==> src/rtl/control_pipe_if.sv <==
// Control bundle interface between the decode logic and the pipeline
// control block: decoded ID-stage fields in, per-stage controls, stall
// and forwarding selects out.
interface control_pipe_if #(
  parameter int REG_AW = 5,
  parameter int AOP_W  = 2
);
  logic              id_branch_i;
  logic              id_memread_i;
  logic              id_memwrite_i;
  logic              id_memtoreg_i;
  logic              id_alusrc_i;
  logic [AOP_W-1:0]  id_aluop_i;
  logic              id_regwrite_i;
  logic [REG_AW-1:0] id_rs1_i;
  logic [REG_AW-1:0] id_rs2_i;
  logic [REG_AW-1:0] id_rd_i;
  logic              flush_i;

  logic              stall_o;
  logic              ex_alusrc_o;
  logic [AOP_W-1:0]  ex_aluop_o;
  logic              ex_branch_o;
  logic [1:0]        forward_a_o;
  logic [1:0]        forward_b_o;
  logic              mem_memread_o;
  logic              mem_memwrite_o;
  logic [REG_AW-1:0] mem_rd_o;
  logic              wb_memtoreg_o;
  logic              wb_regwrite_o;
  logic [REG_AW-1:0] wb_rd_o;

  // Decode side: drives the ID bundle and flush, observes the controls.
  modport master (
    output id_branch_i, id_memread_i, id_memwrite_i, id_memtoreg_i,
           id_alusrc_i, id_aluop_i, id_regwrite_i,
           id_rs1_i, id_rs2_i, id_rd_i, flush_i,
    input  stall_o, ex_alusrc_o, ex_aluop_o, ex_branch_o,
           forward_a_o, forward_b_o, mem_memread_o, mem_memwrite_o,
           mem_rd_o, wb_memtoreg_o, wb_regwrite_o, wb_rd_o
  );

  // Pipeline control block side.
  modport slave (
    input  id_branch_i, id_memread_i, id_memwrite_i, id_memtoreg_i,
           id_alusrc_i, id_aluop_i, id_regwrite_i,
           id_rs1_i, id_rs2_i, id_rd_i, flush_i,
    output stall_o, ex_alusrc_o, ex_aluop_o, ex_branch_o,
           forward_a_o, forward_b_o, mem_memread_o, mem_memwrite_o,
           mem_rd_o, wb_memtoreg_o, wb_regwrite_o, wb_rd_o
  );
endinterface

==> src/rtl/control_pipe.sv <==
// Pipeline control carrier: moves the decoded control bundle through the
// ID/EX, EX/MEM and MEM/WB registers, detects load-use hazards (one-cycle
// stall with bubble) and produces the EX-stage operand forwarding selects.
module control_pipe #(
  parameter int REG_AW = 5,
  parameter int AOP_W  = 2
) (
  input  logic                clk_i,
  input  logic                rst_i,
  control_pipe_if.slave       bus
);

  typedef struct packed {
    logic              branch;
    logic              memread;
    logic              memwrite;
    logic              memtoreg;
    logic              alusrc;
    logic [AOP_W-1:0]  aluop;
    logic              regwrite;
    logic [REG_AW-1:0] rs1;
    logic [REG_AW-1:0] rs2;
    logic [REG_AW-1:0] rd;
  } id_ex_t;

  typedef struct packed {
    logic              memread;
    logic              memwrite;
    logic              memtoreg;
    logic              regwrite;
    logic [REG_AW-1:0] rd;
  } ex_mem_t;

  typedef struct packed {
    logic              memtoreg;
    logic              regwrite;
    logic [REG_AW-1:0] rd;
  } mem_wb_t;

  localparam logic [1:0] FWD_NONE = 2'b00;
  localparam logic [1:0] FWD_WB   = 2'b01;
  localparam logic [1:0] FWD_MEM  = 2'b10;

  id_ex_t  ex_q;
  ex_mem_t mem_q;
  mem_wb_t wb_q;

  id_ex_t  id_bundle;
  logic    stall;
  logic    bubble;
  logic [1:0] fwd_a;
  logic [1:0] fwd_b;

  assign id_bundle = '{
    branch:   bus.id_branch_i,
    memread:  bus.id_memread_i,
    memwrite: bus.id_memwrite_i,
    memtoreg: bus.id_memtoreg_i,
    alusrc:   bus.id_alusrc_i,
    aluop:    bus.id_aluop_i,
    regwrite: bus.id_regwrite_i,
    rs1:      bus.id_rs1_i,
    rs2:      bus.id_rs2_i,
    rd:       bus.id_rd_i
  };

  // Load-use: a load in EX whose (non-x0) destination is read by ID.
  // Opcode is ignored, so unused rs fields can cause a harmless extra stall.
  assign stall = ex_q.memread && (ex_q.rd != '0) &&
                 ((ex_q.rd == bus.id_rs1_i) || (ex_q.rd == bus.id_rs2_i));

  // Stall and flush both just turn the ID/EX load into a bubble.
  assign bubble = stall || bus.flush_i;

  // Stage registers; all three stages advance on every edge.
  // NOTE: sequential state uses non-blocking assignments so every stage
  // samples the previous stage's old value on the same edge.
  always_ff @(posedge clk_i or negedge rst_i) begin
    if (!rst_i) begin
      ex_q  <= '0;
      mem_q <= '0;
      wb_q  <= '0;
    end else begin
      ex_q  <= bubble ? '0 : id_bundle;
      mem_q <= '{memread:  ex_q.memread,
                 memwrite: ex_q.memwrite,
                 memtoreg: ex_q.memtoreg,
                 regwrite: ex_q.regwrite,
                 rd:       ex_q.rd};
      wb_q  <= '{memtoreg: mem_q.memtoreg,
                 regwrite: mem_q.regwrite,
                 rd:       mem_q.rd};
    end
  end

  // Forwarding selects: EX/MEM wins over MEM/WB, x0 never forwards.
  // NOTE: every always_comb output gets a default first so no path
  // leaves it unassigned and infers a latch.
  always_comb begin
    fwd_a = FWD_NONE;
    fwd_b = FWD_NONE;
    if (mem_q.regwrite && (mem_q.rd != '0) && (mem_q.rd == ex_q.rs1))
      fwd_a = FWD_MEM;
    else if (wb_q.regwrite && (wb_q.rd != '0) && (wb_q.rd == ex_q.rs1))
      fwd_a = FWD_WB;
    if (mem_q.regwrite && (mem_q.rd != '0) && (mem_q.rd == ex_q.rs2))
      fwd_b = FWD_MEM;
    else if (wb_q.regwrite && (wb_q.rd != '0) && (wb_q.rd == ex_q.rs2))
      fwd_b = FWD_WB;
  end

  assign bus.stall_o        = stall;
  assign bus.ex_alusrc_o    = ex_q.alusrc;
  assign bus.ex_aluop_o     = ex_q.aluop;
  assign bus.ex_branch_o    = ex_q.branch;
  assign bus.forward_a_o    = fwd_a;
  assign bus.forward_b_o    = fwd_b;
  assign bus.mem_memread_o  = mem_q.memread;
  assign bus.mem_memwrite_o = mem_q.memwrite;
  assign bus.mem_rd_o       = mem_q.rd;
  assign bus.wb_memtoreg_o  = wb_q.memtoreg;
  assign bus.wb_regwrite_o  = wb_q.regwrite;
  assign bus.wb_rd_o        = wb_q.rd;

endmodule

==> src/flat_wrapper.sv <==
// flat-port wrapper written by rule: the top's interface ports become plain ports
module control_pipe_flat 
#(
  parameter int REG_AW = 5,
  parameter int AOP_W  = 2
)
  (clk_i, rst_i, bus_id_branch_i, bus_id_memread_i, bus_id_memwrite_i, bus_id_memtoreg_i, bus_id_alusrc_i, bus_id_aluop_i, bus_id_regwrite_i, bus_id_rs1_i, bus_id_rs2_i, bus_id_rd_i, bus_flush_i, bus_stall_o, bus_ex_alusrc_o, bus_ex_aluop_o, bus_ex_branch_o, bus_forward_a_o, bus_forward_b_o, bus_mem_memread_o, bus_mem_memwrite_o, bus_mem_rd_o, bus_wb_memtoreg_o, bus_wb_regwrite_o, bus_wb_rd_o);
  control_pipe_if #(.REG_AW(REG_AW), .AOP_W(AOP_W)) bus_i ();
  input  logic clk_i;
  input  logic rst_i;
  input wire logic [$bits(bus_i.id_branch_i)-1:0] bus_id_branch_i;
  input wire logic [$bits(bus_i.id_memread_i)-1:0] bus_id_memread_i;
  input wire logic [$bits(bus_i.id_memwrite_i)-1:0] bus_id_memwrite_i;
  input wire logic [$bits(bus_i.id_memtoreg_i)-1:0] bus_id_memtoreg_i;
  input wire logic [$bits(bus_i.id_alusrc_i)-1:0] bus_id_alusrc_i;
  input wire logic [$bits(bus_i.id_aluop_i)-1:0] bus_id_aluop_i;
  input wire logic [$bits(bus_i.id_regwrite_i)-1:0] bus_id_regwrite_i;
  input wire logic [$bits(bus_i.id_rs1_i)-1:0] bus_id_rs1_i;
  input wire logic [$bits(bus_i.id_rs2_i)-1:0] bus_id_rs2_i;
  input wire logic [$bits(bus_i.id_rd_i)-1:0] bus_id_rd_i;
  input wire logic [$bits(bus_i.flush_i)-1:0] bus_flush_i;
  output wire logic [$bits(bus_i.stall_o)-1:0] bus_stall_o;
  output wire logic [$bits(bus_i.ex_alusrc_o)-1:0] bus_ex_alusrc_o;
  output wire logic [$bits(bus_i.ex_aluop_o)-1:0] bus_ex_aluop_o;
  output wire logic [$bits(bus_i.ex_branch_o)-1:0] bus_ex_branch_o;
  output wire logic [$bits(bus_i.forward_a_o)-1:0] bus_forward_a_o;
  output wire logic [$bits(bus_i.forward_b_o)-1:0] bus_forward_b_o;
  output wire logic [$bits(bus_i.mem_memread_o)-1:0] bus_mem_memread_o;
  output wire logic [$bits(bus_i.mem_memwrite_o)-1:0] bus_mem_memwrite_o;
  output wire logic [$bits(bus_i.mem_rd_o)-1:0] bus_mem_rd_o;
  output wire logic [$bits(bus_i.wb_memtoreg_o)-1:0] bus_wb_memtoreg_o;
  output wire logic [$bits(bus_i.wb_regwrite_o)-1:0] bus_wb_regwrite_o;
  output wire logic [$bits(bus_i.wb_rd_o)-1:0] bus_wb_rd_o;
  assign bus_i.id_branch_i = bus_id_branch_i;
  assign bus_i.id_memread_i = bus_id_memread_i;
  assign bus_i.id_memwrite_i = bus_id_memwrite_i;
  assign bus_i.id_memtoreg_i = bus_id_memtoreg_i;
  assign bus_i.id_alusrc_i = bus_id_alusrc_i;
  assign bus_i.id_aluop_i = bus_id_aluop_i;
  assign bus_i.id_regwrite_i = bus_id_regwrite_i;
  assign bus_i.id_rs1_i = bus_id_rs1_i;
  assign bus_i.id_rs2_i = bus_id_rs2_i;
  assign bus_i.id_rd_i = bus_id_rd_i;
  assign bus_i.flush_i = bus_flush_i;
  assign bus_stall_o = bus_i.stall_o;
  assign bus_ex_alusrc_o = bus_i.ex_alusrc_o;
  assign bus_ex_aluop_o = bus_i.ex_aluop_o;
  assign bus_ex_branch_o = bus_i.ex_branch_o;
  assign bus_forward_a_o = bus_i.forward_a_o;
  assign bus_forward_b_o = bus_i.forward_b_o;
  assign bus_mem_memread_o = bus_i.mem_memread_o;
  assign bus_mem_memwrite_o = bus_i.mem_memwrite_o;
  assign bus_mem_rd_o = bus_i.mem_rd_o;
  assign bus_wb_memtoreg_o = bus_i.wb_memtoreg_o;
  assign bus_wb_regwrite_o = bus_i.wb_regwrite_o;
  assign bus_wb_rd_o = bus_i.wb_rd_o;
  control_pipe #(.REG_AW(REG_AW), .AOP_W(AOP_W)) u_core (.clk_i(clk_i), .rst_i(rst_i), .bus(bus_i));
endmodule
==> config.mk <==
export PLATFORM = ihp-sg13g2
export DESIGN_NAME = control_pipe_flat
export DESIGN_NICKNAME = d
export VERILOG_FILES = /design/src/rtl/control_pipe_if.sv /design/src/rtl/control_pipe.sv /design/src/flat_wrapper.sv
export SDC_FILE = /design/constraint.sdc
export NUM_CORES = 1
export LEC_CHECK = 0
export BUFFER_PORTS_ARGS = -buffer_cell sg13g2_buf_2
export CAP_MARGIN = 5
export CELL_PAD_IN_SITES_DETAIL_PLACEMENT = 1
export CELL_PAD_IN_SITES_GLOBAL_PLACEMENT = 1
export CORE_AREA = 24 24 109 112
export DETAILED_ROUTE_END_ITERATION = 10
export DIE_AREA = 0 0 133 136
export GPL_TIMING_DRIVEN = 0
export PLACE_DENSITY_LB_ADDON = 0.3
export SYNTH_ARGS = -nofsm -noshare
export SYNTH_HDL_FRONTEND = slang
export SYNTH_SLANG_ARGS = --single-unit
==> constraint.sdc <==
create_clock -name clk_i -period 2.9 [get_ports clk_i]
set_clock_uncertainty 0.2 [all_clocks]
set_input_delay 0.145 -clock clk_i [delete_from_list [all_inputs] [get_ports clk_i]]
set_output_delay 0.145 -clock clk_i [all_outputs]
set_load 0.01 [all_outputs]
==> results of run 1 <==
repair_timing:
action                                 4_1_cts  5_1_grt
endpoints found under the hold margin       26        0
hold buffers                                26        0
resized for setup                            0        0
final timing paths:
| check | start | endpoint | slack, ns | cells past startpoint |
|---|---|---|---|---|
| min in group asynchronous | rst_i | u_core.ex_q[11]$_DFF_PN0_ | 0.29 | 2 |
| max reg2reg | u_core.ex_q[2]$_DFF_PN0_ | u_core.ex_q[13]$_DFF_PN0_ | 1.36 | 8 |
| min reg2reg | u_core.ex_q[15]$_DFF_PN0_ | u_core.mem_q[5]$_DFF_PN0_ | 0.002 | 0 |
| min | u_core.ex_q[15]$_DFF_PN0_ | u_core.mem_q[5]$_DFF_PN0_ | 0.002 | 0 |
| max in group asynchronous | rst_i | u_core.ex_q[9]$_DFF_PN0_ | 1.69 | 4 |
| max | bus_id_rs1_i[3] | u_core.ex_q[13]$_DFF_PN0_ | 1.23 | 10 |
worst max-delay path, stage by stage:
cell,delay [ns]
dlygate4sd3_1,0.37
buf_2,0.09
xor2_1,0.10
nor3_2,0.12
a22oi_1,0.12
o21ai_1,0.12
buf_4,0.15
buf_16,0.08
buf_1,0.21
nor2_2,0.07
metrics by stage:
stage	total power [mW]	instances	area [um2]	worst slack, ns
after floorplan	0.826	147	3110	1.72
after global placement	0.863	195	3540	1.63
after detailed placement	0.871	203	3600	1.37
after CTS	1.12	239	4160	1.23
after global routing	1.15	239	4160	1.15
final	1.11	239	4160	1.23
kinds of logic after synthesis:
kind of cell | Yosys count | synth area share
flip-flops | 39 | 0.615
buffers and inverters | 34 | 0.0922
AND/OR/NAND/NOR | 39 | 0.138
XOR/XNOR | 30 | 0.140
AO/OA/AOI/OAI | 5 | 0.0152
layer usage:
metal | track usage | routed length (um)
Metal2 | 0.134 | 3770
Metal5 | 0 | 0
Metal4 | 0 | 10
Metal3 | 0.0733 | 2330
layout make-up:
type	count	area share
Timing Repair Buffer	82	0.221
Multi-Input combinational cell	74	0.219
Sequential cell	39	0.459
Clock inverter	1	0.00131
Clock buffer	9	0.0314
Buffer	10	0.0375
Inverter	24	0.0314
report_power, final:
part	internal, mW	total (mW)	switching, mW
sequential	0.754	0.770	0.0151
combinational	0.0677	0.115	0.0473
clock	0.115	0.224	0.110
total	0.937	1.11	0.172
flip-flops by register name (all words and copies together) (netlist names):
| signal | cells |
|---|---|
| u_core.ex_q | 19 |
| u_core.bus.mem_rd_o | 5 |
| u_core.bus.wb_rd_o | 5 |
| u_core.bus.ex_aluop_o | 2 |
| u_core.mem_q | 2 |
| u_core.bus.ex_alusrc_o | 1 |
| u_core.bus.ex_branch_o | 1 |
| u_core.bus.mem_memread_o | 1 |
| u_core.bus.mem_memwrite_o | 1 |
| u_core.bus.wb_memtoreg_o | 1 |
| u_core.bus.wb_regwrite_o | 1 |
Yosys cell counts:
| cell | instances |
|---|---|
| xor2_1 | 24 |
| xnor2_1 | 6 |
| or4_1 | 5 |
| nor2_2 | 20 |
| buf_4 | 1 |
| inv_1 | 24 |
| o21ai_1 | 4 |
| nor4_1 | 4 |
| a22oi_1 | 1 |
| dfrbpq_1 | 39 |
| buf_16 | 2 |
| buf_1 | 7 |
| nor3_2 | 2 |
| nor2_1 | 6 |
| nand3_1 | 2 |
==> summary.txt, run 1 <==
Type of element launching the critical path: input port
Post-detailed-route via-to-cell ratio: 4.92
Worst setup path class: input port to register
Average cell area after synthesis: 21.1 um2
Area fraction of the dominant cell type after synthesis: 0.615
Number of hold violations in the final report: 0
Count of inserted antenna diode cells: 0
Number of filler instances in the final layout: 438
Fraction of the cycle the final worst path needs: 0.574
Vias in the first global route: 1405
Area Overhead vs Synth: 33.9%
Reported max-cap violation count: 0
Peak VDD IR: 1.21 mV
Hold WC Path Type: register to register
Avg WL per Cell: 25.6 um
Minimum clock period: 1.67 ns
Final-report max-slew violation count: 0
Remaining global-route overflow: 0
Clock edge transition at the registers on the reported setup and hold paths: 0.04 ns
Via count: 1177
Unrepaired setup endpoints after global routing: no
Number of buffers added on ports: 48
Total DRC errors in the routed layout: 0
First-pass detailed-route iteration total: 4
Most area-consuming cells after synthesis: dfrbpq_1, xor2_1, nor2_2
Wire length reported by the detailed router: 6110 um
Global-route wire length before repair: 9510 um
Latest clock arrival within the worst-skew pair: 0.22 ns
Total Die Area: 0.0181 mm2
Min Hold Slack: 0.00163 ns
Fraction of the yosys area taken by sequential cells: 0.615
Final GP Congestion: 0.508
Placed wire-length estimate: 4800 um
Most frequent cells in the layout: buf_2, dfrbpq_1, dlygate4sd3_1
Fmax: 600 MHz
Number of flip-flops and latches in the synthesized netlist: 39
Arrival time at the worst endpoint: 1.56 ns
Share of layout cells above drive strength 1: 0.343
Post-CTS Setup Inserts: 0
H-tree depth reported by CTS: 3
Tapcells inserted: 0
Number of distinct library cells after synthesis: 15
Biggest fanout along the worst timing path: 8
Mapped Cells: 147
Standard-cell row count: 22
Endpoint kind of the worst setup timing path: register
TritonCTS clock tree: done
Remaining antenna violation count: 0
Power density cells: 266 mW/mm2
Outcome: completed
Pin count of the biggest net entering global routing: 9
Height of the die: 136 um
End-of-flow core utilization: 0.589
Number of max-fanout violations in the final report: 0
Headroom to the max-slew limit: 0.906
Mapped Nets: 173
Final TNS setup: 0 ns
Horizontal die dimension: 133 um
CORE AREA: 0.00707 mm2
Initial core utilization: 0.440
Required time of the critical path: 2.79 ns
Starting DRT DRC Count: 44
Most common cell after layout, fill and taps aside: buf_2
Longest Clk Path Bufs: 2
Number of buffers created by CTS: 9
Total area of multi-input combinational cells: 911 um2
Synthesis warning total: 1
Register area: 0.00191 mm2
Leak pwr: 191 nW
Post-layout nets: 266
# setup viols final: 0
Slew at the pin closest to its max-slew limit: 0.237 ns
Total standard cell area after synthesis: 0.00311 mm2
Clock tree root driver cell: buf_4
Boundary Pins: 49
All-layer global routing usage: 0.0499
Number of antenna violations at the first check in global routing: 0
CTS sink count: 39
Largest area contributor in the synthesized netlist: dfrbpq_1
Power figures use the tool's default switching activity.
==> inputs of run 2 (changes only) <==
Settings changed: ABC_AREA set to 1, CORE_AREA 24 24 109 112 to 24 24 111 114, DIE_AREA 0 0 133 136 to 0 0 135 138.
Clock period 2.9 ns to 1.7 ns, I/O delays scaled along.
==> run 2 against run 1 <==
- register-to-register slack got worse by 1.2 ns
- sequential share of layout area decreased by 0.32 points
- hold slack about the same
- die area increased by 3.0%
- largest power group unchanged
==> summary.txt, run 2 <==
All-layer global routing usage: 0.0471
Mapped Nets: 163
Area fraction of the dominant cell type after synthesis: 0.629
Dominant synthesized flop cell: dfrbpq_1
Arrival time at the worst endpoint: 1.48 ns
Headroom to the max-slew limit: 0.898
Synthesis warning total: 1
Fmax: 631 MHz
CTS sink count: 39
Total DRC errors in the routed layout: 0
Number of distinct library cells after synthesis: 18
CORE AREA: 0.00755 mm2
Count of inserted antenna diode cells: 0
Fraction of the yosys area taken by sequential cells: 0.629
Minimum clock period: 1.58 ns
Number of flip-flops and latches in the synthesized netlist: 39
First-pass detailed-route iteration total: 4
Longest Clk Path Bufs: 2
Reported max-cap violation count: 0
Relative contribution of sequential cells to total power: 0.690
Largest family of logic cells by synthesized area: simple AND/OR/NAND/NOR gates
Number of antenna violations at the first check in global routing: 0
# setup viols final: 0
Final TNS setup: 0 ns
Boundary Pins: 49
Final-report max-slew violation count: 0
Switching part of the total: 0.153
Fraction of the cycle the final worst path needs: 0.932
Largest area contributor in the synthesized netlist: dfrbpq_1
Horizontal die dimension: 135 um
Standard-cell row count: 23
Vias in the first global route: 1337
Number of buffers added on ports: 48
Hold-fix buffers, CTS: 32
Final GP Congestion: 0.537
Tapcells inserted: 0
Fraction of the mapped netlist area in simple logic gates: 0.183
Wire length reported by the detailed router: 6050 um
Most common cell after layout, fill and taps aside: buf_2
Total Die Area: 0.0186 mm2
Global-route wire length before repair: 9450 um
Number of buffers created by CTS: 9
Clock tree root driver cell: buf_4
Average cell area after synthesis: 22.2 um2
Height of the die: 138 um
Power density cells: 454 mW/mm2
Reported net switching power: 0.291 mW
Placed wire-length estimate: 4690 um
Share of the synthesized netlist area taken by xor and xnor gates: 0.143
Share of layout cells above drive strength 1: 0.370
Number of hold violations in the final report: 0
Hold WC Path Type: register to register
Combinational Power Share: 0.109
H-tree depth reported by CTS: 3
Type of element launching the critical path: input port
Most flop-heavy register: u_core.ex_q
Required time of the critical path: 1.60 ns
Most used standard cell by instance count after synthesis: dfrbpq_1
Cell internal pwr: 1.61 mW
Post-cts gate resize count: 0
Clock edge transition at the registers on the reported setup and hold paths: 0.04 ns
TritonCTS clock tree: done
Post-CTS Setup Inserts: 0
Mapped Cells: 137
Latest clock arrival within the worst-skew pair: 0.22 ns
Compound-cell area share of the yosys netlist: 0.00597
Peak VDD IR: 2.32 mV
Biggest fanout along the worst timing path: 5
Avg WL per Cell: 25.8 um
Initial core utilization: 0.402
Flip-flop count of the largest register after layout: 19
Starting DRT DRC Count: 58
Total standard cell area after synthesis: 0.00304 mm2
Via count: 1163
Endpoint kind of the worst setup timing path: register
Synth top cells by count: dfrbpq_1, xnor2_1, nor2b_2
Share of cell area taken by muxes after synthesis: 0
Remaining antenna violation count: 0
Remaining global-route overflow: 0
Pin count of the biggest net entering global routing: 9
Post-layout nets: 262
Number of max-fanout violations in the final report: 0
Post-detailed-route via-to-cell ratio: 4.95
Area Overhead vs Synth: 37.9%
Portion of total power attributed to the clock network: 0.201
Unrepaired setup endpoints after global routing: no
Total power: 1.90 mW
Leak pwr: 224 nW
Most area-consuming cells after synthesis: dfrbpq_1, xnor2_1, nor2b_2
Most frequent cells in the layout: buf_2, dfrbpq_1, dlygate4sd3_1
Slew at the pin closest to its max-slew limit: 0.257 ns
Worst setup path class: input port to register
Outcome: completed
## run 2: cell families (layout without fill, tap and decap cells)
logic type / Yosys count / in the layout
compound gates: 2 / 2
simple gates: 53 / 53
flops: 39 / 39
xor+xnor: 30 / 30
buf+inv: 13 / 111
## run 2: power by group through the flow
stage	Combinational [mW]	Clock (mW)	Sequential (mW)
after floorplan	0.0911	0	1.32
after global placement	0.152	0	1.33
after detailed placement	0.163	0	1.33
after CTS	0.209	0.396	1.31
after global routing	0.226	0.434	1.32
final	0.207	0.383	1.31
## run 2: final timing paths
path | start | end | slack [ns] | cells after the start
setup / recovery | bus_id_rs2_i[0] | u_core.ex_q[13]$_DFF_PN0_ | 0.12 | 12
hold / removal | u_core.ex_q[15]$_DFF_PN0_ | u_core.mem_q[5]$_DFF_PN0_ | 0.002 | 0
setup reg to reg | u_core.ex_q[0]$_DFF_PN0_ | u_core.ex_q[13]$_DFF_PN0_ | 0.17 | 10
hold reg to reg | u_core.ex_q[15]$_DFF_PN0_ | u_core.mem_q[5]$_DFF_PN0_ | 0.002 | 0
max in group asynchronous | rst_i | u_core.bus.mem_rd_o[3]$_DFF_PN0_ | 0.75 | 4
min in group asynchronous | rst_i | u_core.bus.wb_rd_o[1]$_DFF_PN0_ | 0.02 | 2
## run 2: layout make-up
cell class                      count  area (um2)
Timing Repair Buffer               88        1020
Multi-Input combinational cell     85        1010
Fill cell                         465        3360
Clock buffer                        9         131
Sequential cell                    39        1910
Buffer                              9        98.0
Clock inverter                      1        5.44
Inverter                            4        21.8
## run 2: metal layers
metal   global-route usage  vias to the layer above  share of wire  routed length [um]
Metal5                   0                        -              0                   0
Metal4                   0                        0              0                   0
Metal3              0.0687                        0           0.41                2480
Metal2               0.125                      510           0.59                3580
Metal1                   -                      653              -                   -
## run 2: critical path, stage by stage
cell and delay, ns:
dlygate4sd3_1 0.36, buf_2 0.09, xnor2_1 0.08, nand2_1 0.09, nor2_2 0.07, nand2_2 0.05, nand2_2 0.04, nand2_2 0.06
nand2_2 0.08, buf_8 0.09, nor2b_2 0.02, dlygate4sd3_1 0.37
## run 2: metrics by stage
step / utilization / setup slack (ns) / instances / hold WS, ns / area, um2
6_report: 0.555 / 0.115 / 235 / 0.00177 / 4190
5_1_grt: 0.555 / 0.0525 / 235 / 0.0102 / 4190
4_1_cts: 0.555 / 0.113 / 235 / 0.00117 / 4190
3_5_place_dp: 0.468 / 0.259 / 193 / -0.0152 / 3530
3_3_place_gp: 0.460 / 0.552 / 185 / -0.0162 / 3470
2_1_floorplan: - / 0.637 / 137 / -0.0249 / 3040
==> inputs of run 3 (changes only) <==
Settings changed: HOLD_SLACK_MARGIN set to 0.08.
==> run 3 against run 2 <==
- cell count rose by 5.1%
- maximum frequency decreased by 1.3%
- utilization is 2.6 points higher
- global-route usage up 0.15 points
- wire length increased by 3.8%
- critical path depth stayed put
- first-iteration DRC count fell by 19%
- via count up 3.2%
- non-clock buffer count grew 12
- clock-buffer cell count stayed put
- critical path type unchanged
- highest routed layer is now Metal4
==> summary.txt, run 3 (same netlist as run 2, synthesis figures left out) <==
Outcome: completed
Reported max-cap violation count: 0
Cell count after placement: 193
Longest Clk Path Bufs: 2
Flip-flop count of the largest register after layout: 19
Headroom to the max-slew limit: 0.897
Unrepaired setup endpoints after global routing: no
Number of antenna violations at the first check in global routing: 0
Vias in the first global route: 1358
Boundary Pins: 49
Minimum clock period: 1.61 ns
Portion of total power attributed to the clock network: 0.200
Latest clock arrival within the worst-skew pair: 0.22 ns
Slew at the pin closest to its max-slew limit: 0.257 ns
Worst setup path class: input port to register
End-of-flow core utilization: 0.581
Most common cell after layout, fill and taps aside: buf_2
Remaining antenna violation count: 0
Area Overhead vs Synth: 44.4%
Leak pwr: 213 nW
Relative contribution of sequential cells to total power: 0.683
Starting DRT DRC Count: 47
First-pass detailed-route iteration total: 4
Critical Path, Cell by Cell: dlygate4sd3_1 -> buf_2 -> xnor2_1 -> nand2_1 -> nor2_2 -> nand2_2 -> nand2_2 -> nand2_2 -> nand2_2 -> buf_8 -> nor2b_2 -> dlygate4sd3_1
All-layer global routing usage: 0.0486
Type of element launching the critical path: input port
Power density cells: 438 mW/mm2
Post-detailed-route via-to-cell ratio: 4.86
Avg WL per Cell: 25.4 um
Post-route non-filler standard cell count: 247
Share of layout cells above drive strength 1: 0.352
Standard-cell row count: 23
Total DRC errors in the routed layout: 0
Horizontal die dimension: 135 um
Final GP Congestion: 0.537
Via count: 1200
Pin count of the biggest net entering global routing: 9
Combinational Power Share: 0.118
Number of buffers added on ports: 48
Wire length reported by the detailed router: 6280 um
Count of inserted antenna diode cells: 0
Post-placement worst setup slack: 0.259 ns
Global-route wire length before repair: 9710 um
CORE AREA: 0.00755 mm2
Post-layout instance area: 0.00439 mm2
Number of hold violations in the final report: 0
# setup viols final: 0
Reported net switching power: 0.295 mW
Min Hold Slack: 0.0769 ns
Max stage delay cell, worst path: dlygate4sd3_1
Total power: 1.92 mW
Number of max-fanout violations in the final report: 0
Peak VDD IR: 4.37 mV
Post-cts gate resize count: 0
Final TNS setup: 0 ns
Most flop-heavy register: u_core.ex_q
Post-layout nets: 274
H-tree depth reported by CTS: 3
Switching part of the total: 0.153
Placed wire-length estimate: 4690 um
Arrival time at the worst endpoint: 1.51 ns
Tapcells inserted: 0
Hold-fix buffers, CTS: 44
Number of buffers created by CTS: 9
Required time of the critical path: 1.60 ns
Hold WC Path Type: register to register
Biggest fanout along the worst timing path: 5
Initial core utilization: 0.402
Endpoint kind of the worst setup timing path: register
Fmax: 623 MHz
Final-report max-slew violation count: 0
Clock tree root driver cell: buf_4
Fraction of the cycle the final worst path needs: 0.944
Delay of the slowest cell on the worst path: 0.37 ns
Setup ws final: 0.0946 ns
Placed instance area: 0.00353 mm2
CTS sink count: 39
Clock edge transition at the registers on the reported setup and hold paths: 0.04 ns
Cell internal pwr: 1.63 mW
Cell with the most instances on the worst path: nand2_2
Remaining global-route overflow: 0
TritonCTS clock tree: done
Height of the die: 138 um
Total Die Area: 0.0186 mm2
Most frequent cells in the layout: buf_2, dlygate4sd3_1, dfrbpq_1
Post-CTS Setup Inserts: 0
## run 3: changes by cell type in the layout (fill, tap and decap cells not counted), sizes merged
cell,delta
dlygate4sd3,+12
## run 3: layout make-up
| class | instances | area [um2] |
|---|---|---|
| multi-input cells | 85 | 1010 |
| inverters | 4 | 21.8 |
| fillers | 464 | 3170 |
| clock inverters | 1 | 5.44 |
| clock buffers | 9 | 131 |
| repair buffers | 100 | 1210 |
| flip-flops and latches | 39 | 1910 |
| plain buffers | 9 | 98.0 |
## run 3: worst paths after layout
| path | start | to | slack [ns] | depth (start not counted) |
|---|---|---|---|---|
| setup reg to reg | u_core.ex_q[0]$_DFF_PN0_ | u_core.ex_q[13]$_DFF_PN0_ | 0.15 | 10 |
| max in group asynchronous | rst_i | u_core.bus.mem_rd_o[2]$_DFF_PN0_ | 0.39 | 5 |
| hold reg to reg | u_core.bus.mem_rd_o[1]$_DFF_PN0_ | u_core.bus.wb_rd_o[1]$_DFF_PN0_ | 0.08 | 0 |
| setup / recovery | bus_id_rs1_i[0] | u_core.ex_q[13]$_DFF_PN0_ | 0.09 | 12 |
| min in group asynchronous | rst_i | u_core.bus.wb_rd_o[1]$_DFF_PN0_ | 0.38 | 3 |
| hold / removal | u_core.bus.mem_rd_o[1]$_DFF_PN0_ | u_core.bus.wb_rd_o[1]$_DFF_PN0_ | 0.08 | 0 |
## run 3: metal layers
metal | track usage | vias to the layer above | wire length [um]
Metal5 | 0 | - | 0
Metal4 | 0 | 0 | 9
Metal3 | 0.0680 | 2 | 2470
Metal2 | 0.133 | 524 | 3810
Metal1 | - | 674 | -
## run 3: worst max-delay path, delay by kind of cell
kind | cells | cell delay, ns
buffers and inverters | 4 | 0.90
AND/OR/NAND/NOR | 7 | 0.41
XOR/XNOR | 1 | 0.09
## run 3: power by group through the flow
stage               Sequential [mW]  Clock, mW  Combinational, mW
finish                         1.31      0.384              0.226
CTS                            1.31      0.396              0.226
global placement               1.33          0              0.152
detailed placement             1.33          0              0.163
global route                   1.32      0.435              0.245
floorplan                      1.32          0             0.0911
